<file path="src/rtl/imem_boot_loader.sv">
// Byte-stream boot loader: assembles little-endian words into instruction memory and
// holds the MIPS core in reset until a complete image is in place. Define CHECKSUM_EN for a trailing XOR byte.
module imem_boot_loader #(
    parameter int unsigned ADDR_W = 8
) (
    input  logic              clock,
    input  logic              Reset_n,
    input  logic              start,
    input  logic [7:0]        rx_data,
    input  logic              rx_valid,
    output logic              rx_ready,
    output logic              imem_we,
    output logic [ADDR_W-1:0] imem_addr,
    output logic [31:0]       imem_wdata,
    output logic              cpu_reset,
    output logic              busy,
    output logic              done,
    output logic              error
);

    localparam int unsigned DEPTH = 1 << ADDR_W;
    localparam int unsigned IDX_W = ADDR_W + 1;

    typedef enum logic [2:0] {
        S_IDLE,
        S_HDR,
        S_DATA,
        S_WRITE,
        S_CSUM,
        S_DONE,
        S_ERROR
    } state_t;

    state_t             state_q, state_d;
    logic               hdr_idx_q;
    logic [1:0]         byte_idx_q;
    logic [IDX_W-1:0]   word_idx_q;
    logic [15:0]        word_cnt_q;
    logic [23:0]        word_buf_q;
`ifdef CHECKSUM_EN
    logic [7:0]         csum_q;
`endif

    logic               fire;
    logic               start_ok;
    logic               last_word;
    logic [15:0]        hdr_n;
    logic               rx_ready_d, imem_we_d, cpu_reset_d, busy_d, done_d, error_d;

    // rx_ready mirrors the current state, so a transfer is a plain handshake
    assign fire      = rx_valid & rx_ready;
    assign start_ok  = start & ((state_q == S_IDLE) | (state_q == S_DONE) | (state_q == S_ERROR));
    assign hdr_n     = {rx_data, word_cnt_q[7:0]};
    assign last_word = (32'(word_idx_q) + 32'd1) == 32'(word_cnt_q);

    // State register
    always_ff @(posedge clock or negedge Reset_n) begin
        if (!Reset_n) state_q <= S_IDLE;
        else          state_q <= state_d;
    end

    // Next-state logic
    always_comb begin
        state_d = state_q;
        case (state_q)
            S_IDLE:  if (start) state_d = S_HDR;
            S_HDR: begin
                if (fire && hdr_idx_q) begin
                    if (hdr_n == 16'd0 || 32'(hdr_n) > DEPTH) state_d = S_ERROR;
                    else                                      state_d = S_DATA;
                end
            end
            S_DATA:  if (fire && byte_idx_q == 2'd3) state_d = S_WRITE;
            S_WRITE: begin
                if (last_word) begin
`ifdef CHECKSUM_EN
                    state_d = S_CSUM;
`else
                    state_d = S_DONE;
`endif
                end else begin
                    state_d = S_DATA;
                end
            end
`ifdef CHECKSUM_EN
            S_CSUM:  if (fire) state_d = (rx_data == csum_q) ? S_DONE : S_ERROR;
`endif
            S_DONE:  if (start) state_d = S_HDR;
            S_ERROR: if (start) state_d = S_HDR;
            default: state_d = S_IDLE;
        endcase
    end

    // Output decode of the upcoming state; registered below so outputs track state_q
    always_comb begin
        rx_ready_d  = 1'b0;
        imem_we_d   = 1'b0;
        cpu_reset_d = 1'b1;
        busy_d      = 1'b0;
        done_d      = 1'b0;
        error_d     = 1'b0;
        case (state_d)
            S_HDR, S_DATA, S_CSUM: begin
                rx_ready_d = 1'b1;
                busy_d     = 1'b1;
            end
            S_WRITE: begin
                imem_we_d = 1'b1;
                busy_d    = 1'b1;
            end
            S_DONE: begin
                cpu_reset_d = 1'b0;
                done_d      = 1'b1;
            end
            S_ERROR: error_d = 1'b1;
            default: ;
        endcase
    end

    always_ff @(posedge clock or negedge Reset_n) begin
        if (!Reset_n) begin
            rx_ready  <= 1'b0;
            imem_we   <= 1'b0;
            cpu_reset <= 1'b1;
            busy      <= 1'b0;
            done      <= 1'b0;
            error     <= 1'b0;
        end else begin
            rx_ready  <= rx_ready_d;
            imem_we   <= imem_we_d;
            cpu_reset <= cpu_reset_d;
            busy      <= busy_d;
            done      <= done_d;
            error     <= error_d;
        end
    end

    // Header capture, word assembly and write address/data
    always_ff @(posedge clock or negedge Reset_n) begin
        if (!Reset_n) begin
            hdr_idx_q  <= 1'b0;
            byte_idx_q <= 2'd0;
            word_idx_q <= '0;
            word_cnt_q <= 16'd0;
            word_buf_q <= 24'd0;
            imem_addr  <= '0;
            imem_wdata <= 32'd0;
`ifdef CHECKSUM_EN
            csum_q     <= 8'd0;
`endif
        end else begin
            if (start_ok) begin
                hdr_idx_q <= 1'b0;
`ifdef CHECKSUM_EN
                csum_q    <= 8'd0;
`endif
            end
            if (fire && state_q == S_HDR) begin
                if (!hdr_idx_q) begin
                    word_cnt_q[7:0] <= rx_data;
                    hdr_idx_q       <= 1'b1;
                end else begin
                    word_cnt_q[15:8] <= rx_data;
                    word_idx_q       <= '0;
                    byte_idx_q       <= 2'd0;
                end
            end
            if (fire && state_q == S_DATA) begin
                byte_idx_q <= byte_idx_q + 2'd1;
`ifdef CHECKSUM_EN
                csum_q     <= csum_q ^ rx_data;
`endif
                case (byte_idx_q)
                    2'd0: word_buf_q[7:0]   <= rx_data;
                    2'd1: word_buf_q[15:8]  <= rx_data;
                    2'd2: word_buf_q[23:16] <= rx_data;
                    default: begin
                        imem_addr  <= word_idx_q[ADDR_W-1:0];
                        imem_wdata <= {rx_data, word_buf_q};
                    end
                endcase
            end
            if (state_q == S_WRITE) word_idx_q <= word_idx_q + IDX_W'(1);
        end
    end

endmodule

</file>
<file path="config.mk">
export PLATFORM = ihp-sg13g2
export DESIGN_NAME = imem_boot_loader
export DESIGN_NICKNAME = d
export VERILOG_FILES = /design/src/rtl/imem_boot_loader.sv
export SDC_FILE = /design/constraint.sdc
export NUM_CORES = 1
export LEC_CHECK = 0
export BUFFER_PORTS_ARGS = -buffer_cell sg13g2_buf_2
export CORE_UTILIZATION = 55
export DETAILED_ROUTE_END_ITERATION = 10
export GPL_TIMING_DRIVEN = 0
export HOLD_SLACK_MARGIN = 0.12
export MAX_ROUTING_LAYER = Metal4
export PLACE_DENSITY = 0.85
export SLEW_MARGIN = 5
export SYNTH_ARGS = -nofsm -noshare
export SYNTH_HDL_FRONTEND = slang
export SYNTH_SLANG_ARGS = --single-unit
</file>
<file path="constraint.sdc">
create_clock -name clock -period 3.22 [get_ports clock]
set_input_delay 0.322 -clock clock [delete_from_list [all_inputs] [get_ports clock]]
set_output_delay 0.322 -clock clock [all_outputs]
set_load 0.05 [all_outputs]
</file>
==> results.md, run 1 <==
* Clock skew at 0.00333 ns
* FF-to-FF path depth at 10
* First-pass DRT Iterations at 4
* MaxCap Viol Count at 0
* Max transition margin at 75.8%
* Postcts setup bufs at 0
* Clock-pin transition on the worst setup and hold timing paths at 0.04 ns
* Die height at 156 um
* Power Dens Cells at 521 mW/mm2
* WL final at 14,000 um
* VDD IR max at 6.21 mV
* Via count of the first global-routing pass at 3,137
* Worst EP required at 3.42 ns
* Crit Reg-Reg Endpoint: cpu_reset
* GPL Wtd Cong at 0.577
* H-tree levels at 4
* Initial core utilization at 57.2%
* Number of antenna violations at the first check in global routing at 0
* Part of the Yosys area used for sequential elements at 61.0%
* Post-synth top area share at 61.0%
* Final period util at 53.1%
* Syn-to-layout area delta at 14.6%
* TAP cells at 0
* Synth cell count leaders: 101 x dfrbpq_1, 78 x mux2_1, 24 x o21ai_1, 15 x nand2_1, 14 x nor2_1
* Hpwl dp at 10,400 um
* Syn Area/Cell at 23.7 um2
* Metal4 Usage GRT at 0.0187%
* DRC at 0
* Worst reg-to-reg setup slack at 1.51 ns
* RR Startpoint: word_idx_q[1]
* Mapped Area at 0.00811 mm2
* Metal2 Usage GRT at 20.5%
* CTS tree: done
* Slew @ Worst Pin at 0.608 ns
* Global-route wire length before repair at 21,800 um
* Nets at 461
* Die W at 156 um
* Most frequent cell after synthesis: dfrbpq_1
* Clk root buf: buf_4
* RSZ-0062 raised after global routing: no
* Cts bufs inserted at 17
* Core area at 0.0142 mm2
* Die area at 0.0245 mm2
* Pleak at 372 nW
* WHS Endpoint: word_cnt_q[9]
* Synth area leaders: dfrbpq_1 61%, mux2_1 17%, o21ai_1 2.7%
* Crit path launch type: register
* Grt Metal3 use at 12.5%
* Distinct cells, synth at 33
* Largest net degree at the start of global routing at 17
* Clock Sinks at 101
* Clk buf depth at 2
* Vias at 2,938
* Status: complete, but fails checks
* Initial DRC Count at 183
* Max FO, Critical Path at 8
* Worst Setup End Kind: register
* Syn nets at 355
* CP Class: register to register
* Final Max Tran Viols at 0
* Hold path start: rx_data[1]
* Final hold violations at 0
* Seq cells post-synth at 101
* DR vias/cell at 6.41
* Share of cells above drive strength 1 at 21.0%
* Crit-path max cell delay at 0.25 ns
* CP max-delay cell: nand4_1
* Post-route ant nets at 0
* GRT overflow at 0
* Final setup TNS at 0 ns
* Highest attainable clock frequency at 585 MHz
* Skew-Pair Late Insertion Delay at 0.34 ns
* Most used routing layer: Metal2
* Row count at 31
* Post-CTS Hold Fix Bufs at 0
* I/O Buffers at 57
* Antenna cells at 0
* Min Tclk post-route at 1.71 ns
* Hold Crit Depth at 3
* # setup viols final at 0
* Worst hold path type: input pin to register
* Syn. warnings at 1
* Area leader, netlist: dfrbpq_1
* Final Power at 4.84 mW
* Failing checks: max-fanout violations
* Wirelength per Cell at 30.6 um
* Main synth FF type: dfrbpq_1
* Post-cts sizing count at 0
* IO Pins at 58
* CP Cell Sequence: buf_8 -> buf_1 -> and2_2 -> buf_8 -> buf_1 -> and3_2 -> nor2_1 -> nor4_2 -> nand4_1 -> o21ai_1
* GR Util All Layers at 11.1%
* Pins over their fanout limit at 1
* WP data arrival at 1.90 ns
* Cells after Synth at 343
registers in the layout, summed over array words and instances (netlist names), 2 cells and up:
signal and flops:
imem_wdata 32, word_buf_q 24, word_cnt_q 16, word_idx_q 9, imem_addr 8, state_q 3, byte_idx_q 2
report_power, final:
part,total [mW],internal [mW],switching (mW)
clock,0.694,0.385,0.308
sequential,2.70,2.46,0.237
combinational,1.45,0.643,0.810
worst max path at each step:
stage / startpoint / slack (ns) / endpoint
floorplan: rx_ready / 1.94 / imem_addr[0]
global placement: Reset_n / 1.45 / imem_addr[5]
detailed placement: rx_valid / 1.47 / imem_addr[3]
CTS: word_idx_q[1] / 1.51 / cpu_reset
global route: word_idx_q[1] / 1.37 / cpu_reset
finish: word_idx_q[1] / 1.51 / cpu_reset
kinds of logic after synthesis:
| kind of cell | count (synthesis) | synth area share, % |
|---|---|---|
| AO/OA/AOI/OAI | 43 | 5.23 |
| buffers and inverters | 25 | 4.03 |
| flip-flops | 101 | 61.0 |
| XOR/XNOR | 13 | 2.33 |
| multiplexers | 78 | 17.4 |
| AND/OR/NAND/NOR | 83 | 9.98 |
stage by stage:
stage	hold slack, ns	cell area [um2]	utilization, %	worst slack [ns]	cells
detailed placement	0.308	8850	62.4	1.47	430
global route	0.206	9300	65.6	1.37	458
global placement	0.307	8630	60.9	1.45	400
floorplan	0.291	8110	-	1.94	343
finish	0.225	9300	65.6	1.51	458
CTS	0.208	9300	65.6	1.51	458
worst max-delay path: cells and delay by family, from the launching register on:
kind | cells | cell delay [ns]
compound gates | 1 | 0.09
simple gates | 5 | 0.85
flops | 1 | 0.19
buf+inv | 4 | 0.44
layer usage:
metal / vias to the layer above / wire (um)
Metal1: 1510 / -
Metal2: 1372 / 7550
Metal3: 56 / 6090
Metal4: 0 / 387
Metal5: - / 0
layout by cell type, fill, tap and decap left out, drive strengths merged:
cell / netlist / routed
and2: 7 / 7
nand3b: 1 / 1
or2: 1 / 1
mux2: 78 / 78
nand2b: 6 / 6
xor2: 6 / 6
a21oi: 9 / 9
a22oi: 1 / 1
and4: 1 / 1
nand2: 15 / 15
nor2: 15 / 15
nand3: 11 / 11
xnor2: 7 / 7
o21ai: 24 / 24
nor3: 3 / 3
or4: 1 / 1
nor4: 7 / 7
inv: 10 / 21
nor2b: 1 / 1
nand4: 6 / 6
and3: 8 / 8
a21o: 9 / 9
buf: 15 / 119
dfrbpq: 101 / 101
final cells by class:
type / count / area, um2
fill: 639 / 4880
sequential: 101 / 4950
multi-input combinational: 217 / 2840
inverter: 10 / 54.4
buffer: 15 / 272
timing repair buffer: 87 / 735
clock buffer: 17 / 392
clock inverter: 11 / 59.9
Note: power is estimated with default switching activity, not from simulation.
==> run 2, diff against run 1 <==
Settings changed: ABC_AREA set to 1.
Clock period 3.22 ns to 1.7 ns, I/O delays scaled along.
==> results.md, run 2 <==
* Via count of the first global-routing pass at 3,410 (was 3,137)
* MaxCap Viol Count at 0 (unchanged)
* H-tree levels at 4 (unchanged)
* Filler cells at 637 (was 639)
* Antenna cells at 0 (unchanged)
* Worst reg-to-reg setup slack at -0.03 ns (was 1.51 ns)
* Post-route ant nets at 0 (unchanged)
* TAP cells at 0 (unchanged)
* GPL Wtd Cong at 0.584 (was 0.577)
* Global-route wire length before repair at 22,700 um (was 21,800 um)
* Largest net degree at the start of global routing at 17 (unchanged)
* Register share of total power at 58.1% (was 55.7%)
* Pleak at 354 nW (was 372 nW)
* Most frequent cell after synthesis: dfrbpq_1 (unchanged)
* Number of flip-flops in the largest register at 32 (unchanged)
* WL final at 14,800 um (was 14,000 um)
* Final Max Tran Viols at 0 (unchanged)
* Post-route cell area at 0.00930 mm2 (about the same)
* Distinct cells, synth at 24 (was 33)
* Crit path launch type: register (unchanged)
* DRC at 0 (unchanged)
* Slew @ Worst Pin at 0.336 ns (was 0.608 ns)
* DR vias/cell at 6.16 (was 6.41)
* Core area at 0.0139 mm2 (was 0.0142 mm2)
* VDD IR max at 16.2 mV (was 6.21 mV)
* Cell Int Power at 6.02 mW (was 3.49 mW)
* Die height at 155 um (was 156 um)
* Initial DRC Count at 218 (was 183)
* Cells after Synth at 436 (was 343)
* Part of the Yosys area used for sequential elements at 62.9% (was 61.0%)
* Max FO, Critical Path at 6 (was 8)
* Syn. warnings at 1 (unchanged)
* CP Class: register to register (unchanged)
* Hold Crit Depth at 5 (was 3)
* CTS tree: done (unchanged)
* Final setup TNS at -0.0578 ns (was 0 ns)
* GRT overflow at 0 (unchanged)
* Clock skew at 0.00752 ns (was 0.00333 ns)
* Worst EP required at 1.92 ns (was 3.42 ns)
* Area leader, netlist: dfrbpq_1 (unchanged)
* Most common cell after layout, fill and taps aside: dfrbpq_1 (unchanged)
* IO Pins at 58 (unchanged)
* Clock power frac at 15.4% (was 14.3%)
* # setup viols final at 3 (was 0)
* Mapped Area at 0.00787 mm2 (was 0.00811 mm2)
* Die area at 0.0239 mm2 (was 0.0245 mm2)
* Clk root buf: buf_4 (unchanged)
* Final period util at 102% (was 53.1%)
* Switching Fraction at 28.4% (was 28.0%)
* Syn nets at 448 (was 355)
* Number of antenna violations at the first check in global routing at 0 (unchanged)
* Status: complete, but fails checks (unchanged)
* Register with the most flip-flops: imem_wdata (unchanged)
* Die W at 155 um (was 156 um)
* Pins over their fanout limit at 1 (unchanged)
* Power Dens Cells at 905 mW/mm2 (was 521 mW/mm2)
* Post-synth top area share at 62.9% (was 61.0%)
* Syn Area/Cell at 18.0 um2 (was 23.7 um2)
* Failing checks: max-fanout violations, negative setup slack (was max-fanout violations)
* Wirelength per Cell at 26.0 um (was 30.6 um)
* RSZ-0062 raised after global routing: yes (was no)
* I/O Buffers at 57 (unchanged)
* Placed Area at 0.00860 mm2 (was 0.00885 mm2)
* Final hold violations at 0 (unchanged)
* Clk buf depth at 2 (unchanged)
* Min Tclk post-route at 1.73 ns (was 1.71 ns)
* Row count at 31 (unchanged)
* Highest attainable clock frequency at 578 MHz (was 585 MHz)
* WP data arrival at 1.95 ns (was 1.90 ns)
* Initial core utilization at 56.4% (was 57.2%)
* Top flop regs: imem_wdata (32), word_buf_q (24), word_cnt_q (16) (unchanged)
* Nets at 571 (was 461)
* Setup WS post-layout at -0.0294 ns (was 1.51 ns)
* Synth cell count leaders: 101 x dfrbpq_1, 93 x nand2_1, 47 x o21ai_1, 43 x inv_1, 38 x nor2_1 (was 101 x dfrbpq_1, 78 x mux2_1, 24 x o21ai_1, 15 x nand2_1, 14 x nor2_1)
* Worst Hold Margin at 0.154 ns (was 0.225 ns)
* Clock-pin transition on the worst setup and hold timing paths at 0.04 ns (about the same)
* Skew-Pair Late Insertion Delay at 0.34 ns (about the same)
* Hpwl dp at 10,900 um (was 10,400 um)
* Syn-to-layout area delta at 18.2% (was 14.6%)
* First-pass DRT Iterations at 4 (unchanged)
* Vias at 3,499 (was 2,938)
* Synth area leaders: dfrbpq_1 63%, nand2_1 8.6%, mux2_1 5.5% (was dfrbpq_1 61%, mux2_1 17%, o21ai_1 2.7%)
* Max transition margin at 86.6% (was 75.8%)
* Part of the power in combinational logic at 26.5% (was 30.0%)
* GR Util All Layers at 11.6% (was 11.1%)
* Worst hold path type: input pin to register (unchanged)
* Seq cells post-synth at 101 (unchanged)
* Cts bufs inserted at 17 (unchanged)
* CP Cell Sequence: buf_8 -> nand3_1 -> nor3_2 -> nand3_1 -> buf_4 -> nand3b_1 -> buf_1 -> a21oi_2 -> nor2_2 -> nand2_2 -> nor2_1 -> nor2b_1 -> nand2_2 -> buf_1 -> nor2_2 (was buf_8 -> buf_1 -> and2_2 -> buf_8 -> buf_1 -> and3_2 -> nor2_1 -> nor4_2 -> nand4_1 -> o21ai_1)
* Final Power at 8.41 mW (was 4.84 mW)
* Crit-path max cell delay at 0.20 ns (was 0.25 ns)
* Worst Setup End Kind: register (unchanged)
* Main synth FF type: dfrbpq_1 (unchanged)
* FF-to-FF path depth at 15 (was 10)
* Clock Sinks at 101 (unchanged)
* CP max-delay cell: nand3_1 (was nand4_1)
* Sw Pwr at 2.39 mW (was 1.36 mW)
* Share of cells above drive strength 1 at 18.8% (was 21.0%)
* Most frequent cells in the layout: 99 x dfrbpq_1, 88 x nand2_1, 62 x buf_2, 53 x inv_1, 48 x buf_1 (was 101 x dfrbpq_1, 78 x mux2_1, 60 x buf_2, 32 x buf_1, 24 x o21ai_1)
run 2: worst paths after layout:
check                          startpoint             end
min reg2reg                word_buf_q[23]  word_buf_q[23]
max reg2reg                 word_idx_q[0]           error
min in group asynchronous         Reset_n   word_buf_q[0]
max in group asynchronous         Reset_n  imem_wdata[25]
max                         word_idx_q[0]           error
min                              rx_valid   byte_idx_q[0]
run 2: routing by layer:
layer   track usage [%]  up-vias  wire (um)
Metal5                -        -          0
Metal4            0.173        0        628
Metal1                -     1763          -
Metal3             11.9      131       5920
Metal2             22.8     1605       8240
run 2: area by class of cell:
type / count / area (um2) / area share, %
clock inverter: 11 / 59.9 / 0.644
clock buffer: 17 / 392 / 4.22
timing repair buffer: 104 / 927 / 9.97
buffer: 14 / 120 / 1.29
sequential: 101 / 4950 / 53.3
multi-input combinational: 278 / 2610 / 28.1
inverter: 43 / 236 / 2.54
run 2: kinds of logic after synthesis:
group	count (synthesis)	share of synthesized area, %
xor+xnor	3	0.554
compound gates	73	8.44
flops	101	62.9
buf+inv	57	4.50
simple gates	178	18.1
mux	24	5.54
run 2: worst max-delay path: cells and delay by family, from the launching register on:
| kind | cells | cell delay, ns |
|---|---|---|
| AOI/OAI and AO/OA | 1 | 0.09 |
| buffers and inverters | 4 | 0.38 |
| DFF | 1 | 0.19 |
| and+or+nand+nor | 10 | 0.96 |
run 2: stage by stage:
| step | setup slack [ns] | std cells | util [%] |
|---|---|---|---|
| final | -0.0294 | 568 | 66.6 |
| after floorplan | 0.246 | 436 | - |
| after detailed placement | -0.296 | 523 | 61.7 |
| after global routing | -0.124 | 568 | 66.6 |
| after global placement | 0.0603 | 493 | 60.1 |
| after CTS | 0.0376 | 557 | 65.7 |
run 2: power by group through the flow:
stage	clock network [mW]	logic, mW	registers, mW
after floorplan	0	0.904	5.46
after global placement	0	2.05	4.88
after detailed placement	0	2.16	4.90
after CTS	1.32	2.19	4.88
after global routing	1.41	2.41	4.95
final	1.30	2.23	4.89
run 2: repair_timing:
| action | CTS | global route |
|---|---|---|
| pin swaps | 0 | 3 |
| setup endpoints to repair | 20 | 24 |
| hold buffers | 6 | 0 |
| resized for setup | 4 | 14 |
| endpoints found under the hold margin | 6 | 0 |
| setup buffers | 0 | 11 |
==> run 3, diff against run 2 <==
Settings changed: CORE_UTILIZATION 55 to 51, PLACE_DENSITY 0.85 to 0.8.
==> results.md, run 3 (synthesis results as in run 2) <==
* Status: complete, but fails checks (unchanged)
* Failing checks: max-fanout violations (was max-fanout violations, negative setup slack)
* Register with the most flip-flops: imem_wdata (unchanged)
* GPL Wtd Cong at 0.629 (was 0.584)
* TAP cells at 0 (unchanged)
* First-pass DRT Iterations at 4 (unchanged)
* Crit-path max cell delay at 0.21 ns (was 0.20 ns)
* Nets at 576 (was 571)
* WP data arrival at 1.84 ns (was 1.95 ns)
* CP max-delay cell: dfrbpq_2 (was nand3_1)
* Worst Hold Margin at 0.156 ns (was 0.154 ns)
* I/O Buffers at 57 (unchanged)
* Syn-to-layout area delta at 18.8% (was 18.2%)
* Antenna cells at 0 (unchanged)
* Final Max Tran Viols at 0 (unchanged)
* Skew-Pair Late Insertion Delay at 0.34 ns (about the same)
* Die height at 159 um (was 155 um)
* Initial DRC Count at 221 (was 218)
* Vias at 3,444 (was 3,499)
* Setup WS post-layout at 0.0776 ns (was -0.0294 ns)
* Clock Sinks at 101 (unchanged)
* Share of cells above drive strength 1 at 19.0% (was 18.8%)
* GRT overflow at 0 (unchanged)
* # setup viols final at 0 (was 3)
* Wirelength per Cell at 25.6 um (was 26.0 um)
* Number of antenna violations at the first check in global routing at 0 (unchanged)
* Row count at 32 (was 31)
* Clk buf depth at 2 (unchanged)
* Clock skew at 0.00396 ns (was 0.00752 ns)
* IO Pins at 58 (unchanged)
* Power Dens Cells at 901 mW/mm2 (was 905 mW/mm2)
* Max transition margin at 86.8% (was 86.6%)
* Core area at 0.0150 mm2 (was 0.0139 mm2)
* Max FO, Critical Path at 6 (unchanged)
* Global-route wire length before repair at 22,800 um (was 22,700 um)
* WL final at 14,700 um (was 14,800 um)
* Slew @ Worst Pin at 0.330 ns (was 0.336 ns)
* End-of-flow core utilization at 62.4% (was 66.6%)
* DR vias/cell at 6.01 (was 6.16)
* Post-route ant nets at 0 (unchanged)
* Setup WS pre-CTS at -0.260 ns (was -0.296 ns)
* Min Tclk post-route at 1.62 ns (was 1.73 ns)
* CP Class: register to register (unchanged)
* DRC at 0 (unchanged)
* Top flop regs: imem_wdata (32), word_buf_q (24), word_cnt_q (16) (unchanged)
* Clock-pin transition on the worst setup and hold timing paths at 0.04 ns (about the same)
* CTS tree: done (unchanged)
* Most common cell after layout, fill and taps aside: dfrbpq_1 (unchanged)
* Pins over their fanout limit at 1 (unchanged)
* Cts bufs inserted at 17 (unchanged)
* Die W at 159 um (was 155 um)
* CP most frequent cell: nand2_2
* GR Util All Layers at 11.0% (was 11.6%)
* Most frequent cells in the layout: 99 x dfrbpq_1, 87 x nand2_1, 60 x buf_2, 53 x inv_1, 53 x buf_1 (was 99 x dfrbpq_1, 88 x nand2_1, 62 x buf_2, 53 x inv_1, 48 x buf_1)
* Final period util at 95.4% (was 102%)
* H-tree levels at 4 (unchanged)
* Final Power at 8.42 mW (was 8.41 mW)
* Die area at 0.0253 mm2 (was 0.0239 mm2)
* Initial core utilization at 52.5% (was 56.4%)
* Worst Setup End Kind: register (unchanged)
* Highest attainable clock frequency at 616 MHz (was 578 MHz)
* Pleak at 413 nW (was 354 nW)
* MaxCap Viol Count at 0 (unchanged)
* Crit path launch type: register (unchanged)
* Worst EP required at 1.92 ns (about the same)
* RSZ-0062 raised after global routing: yes (unchanged)
* Worst hold path type: input pin to register (unchanged)
* Via count of the first global-routing pass at 3,380 (was 3,410)
* Hpwl dp at 10,800 um (was 10,900 um)
* VDD IR max at 12.9 mV (was 16.2 mV)
* Final hold violations at 0 (unchanged)
* Largest net degree at the start of global routing at 17 (unchanged)
* Clk root buf: buf_4 (unchanged)
* Number of flip-flops in the largest register at 32 (unchanged)
* CP Cell Sequence: nand3_1 -> buf_4 -> nor3_2 -> nand3_1 -> buf_4 -> nand3b_1 -> nand2_2 -> nand2_2 -> nor2_2 -> nand2_2 -> a21oi_1 -> nand2_2 -> nand2_2 -> nand2_2 -> nand2_1 (was buf_8 -> nand3_1 -> nor3_2 -> nand3_1 -> buf_4 -> nand3b_1 -> buf_1 -> a21oi_2 -> nor2_2 -> nand2_2 -> nor2_1 -> nor2b_1 -> nand2_2 -> buf_1 -> nor2_2)
-- run 3: cell type report --
type / count / area, um2
Buffer: 13 / 96.2
Sequential cell: 101 / 4950
Inverter: 43 / 236
Clock inverter: 11 / 59.9
Multi-Input combinational cell: 278 / 2620
Timing Repair Buffer: 110 / 991
Clock buffer: 17 / 392
Fill cell: 732 / 5630
-- run 3: per-layer routing --
metal | wire, um | part of all wire (%) | GRT usage, % | up-vias
Metal2 | 7910 | 54 | 20.4 | 1590
Metal3 | 6330 | 43 | 11.9 | 85
Metal4 | 443 | 3.0 | 0.213 | 0
Metal1 | - | - | - | 1769
Metal5 | 0 | 0 | - | -
-- run 3: path summary, 6_finish.rpt --
| path | startpoint | to | slack (ns) | depth (start not counted) |
|---|---|---|---|---|
| max in group asynchronous | Reset_n | imem_wdata[9] | 0.71 | 5 |
| min in group asynchronous | Reset_n | word_buf_q[23] | 0.20 | 2 |
| min | rx_data[5] | word_cnt_q[13] | 0.16 | 3 |
| max | word_idx_q[0] | busy | 0.08 | 15 |
| min reg2reg | word_buf_q[5] | word_buf_q[5] | 0.29 | 2 |
| max reg2reg | word_idx_q[0] | busy | 0.08 | 15 |
-- run 3: critical path: cells and delay by family, from the launching register on --
kind	cells	cell delay, ns
compound gates	1	0.09
buf+inv	2	0.20
flops	1	0.21
simple gates	12	1.00
-- run 3: through the flow --
| step | cells | cell area [um2] | setup TNS (ns) |
|---|---|---|---|
| after floorplan | 436 | 7870 | 0 |
| after global placement | 493 | 8380 | 0 |
| after detailed placement | 522 | 8590 | -2.52 |
| after CTS | 560 | 9200 | 0 |
| after global routing | 573 | 9350 | -0.304 |
| final | 573 | 9350 | 0 |
-- run 3: what timing repair did --
action,in CTS,in global routing
setup endpoints to repair,22,16
gates resized for setup,5,16
pin swaps,0,11
setup buffers,3,14
hold buffers,7,0
endpoints found under the hold margin,6,0
-- run 3: power by group --
group	switching (mW)	internal [mW]
Clock	0.588	0.730
Combinational	1.45	0.772
Sequential	0.354	4.53
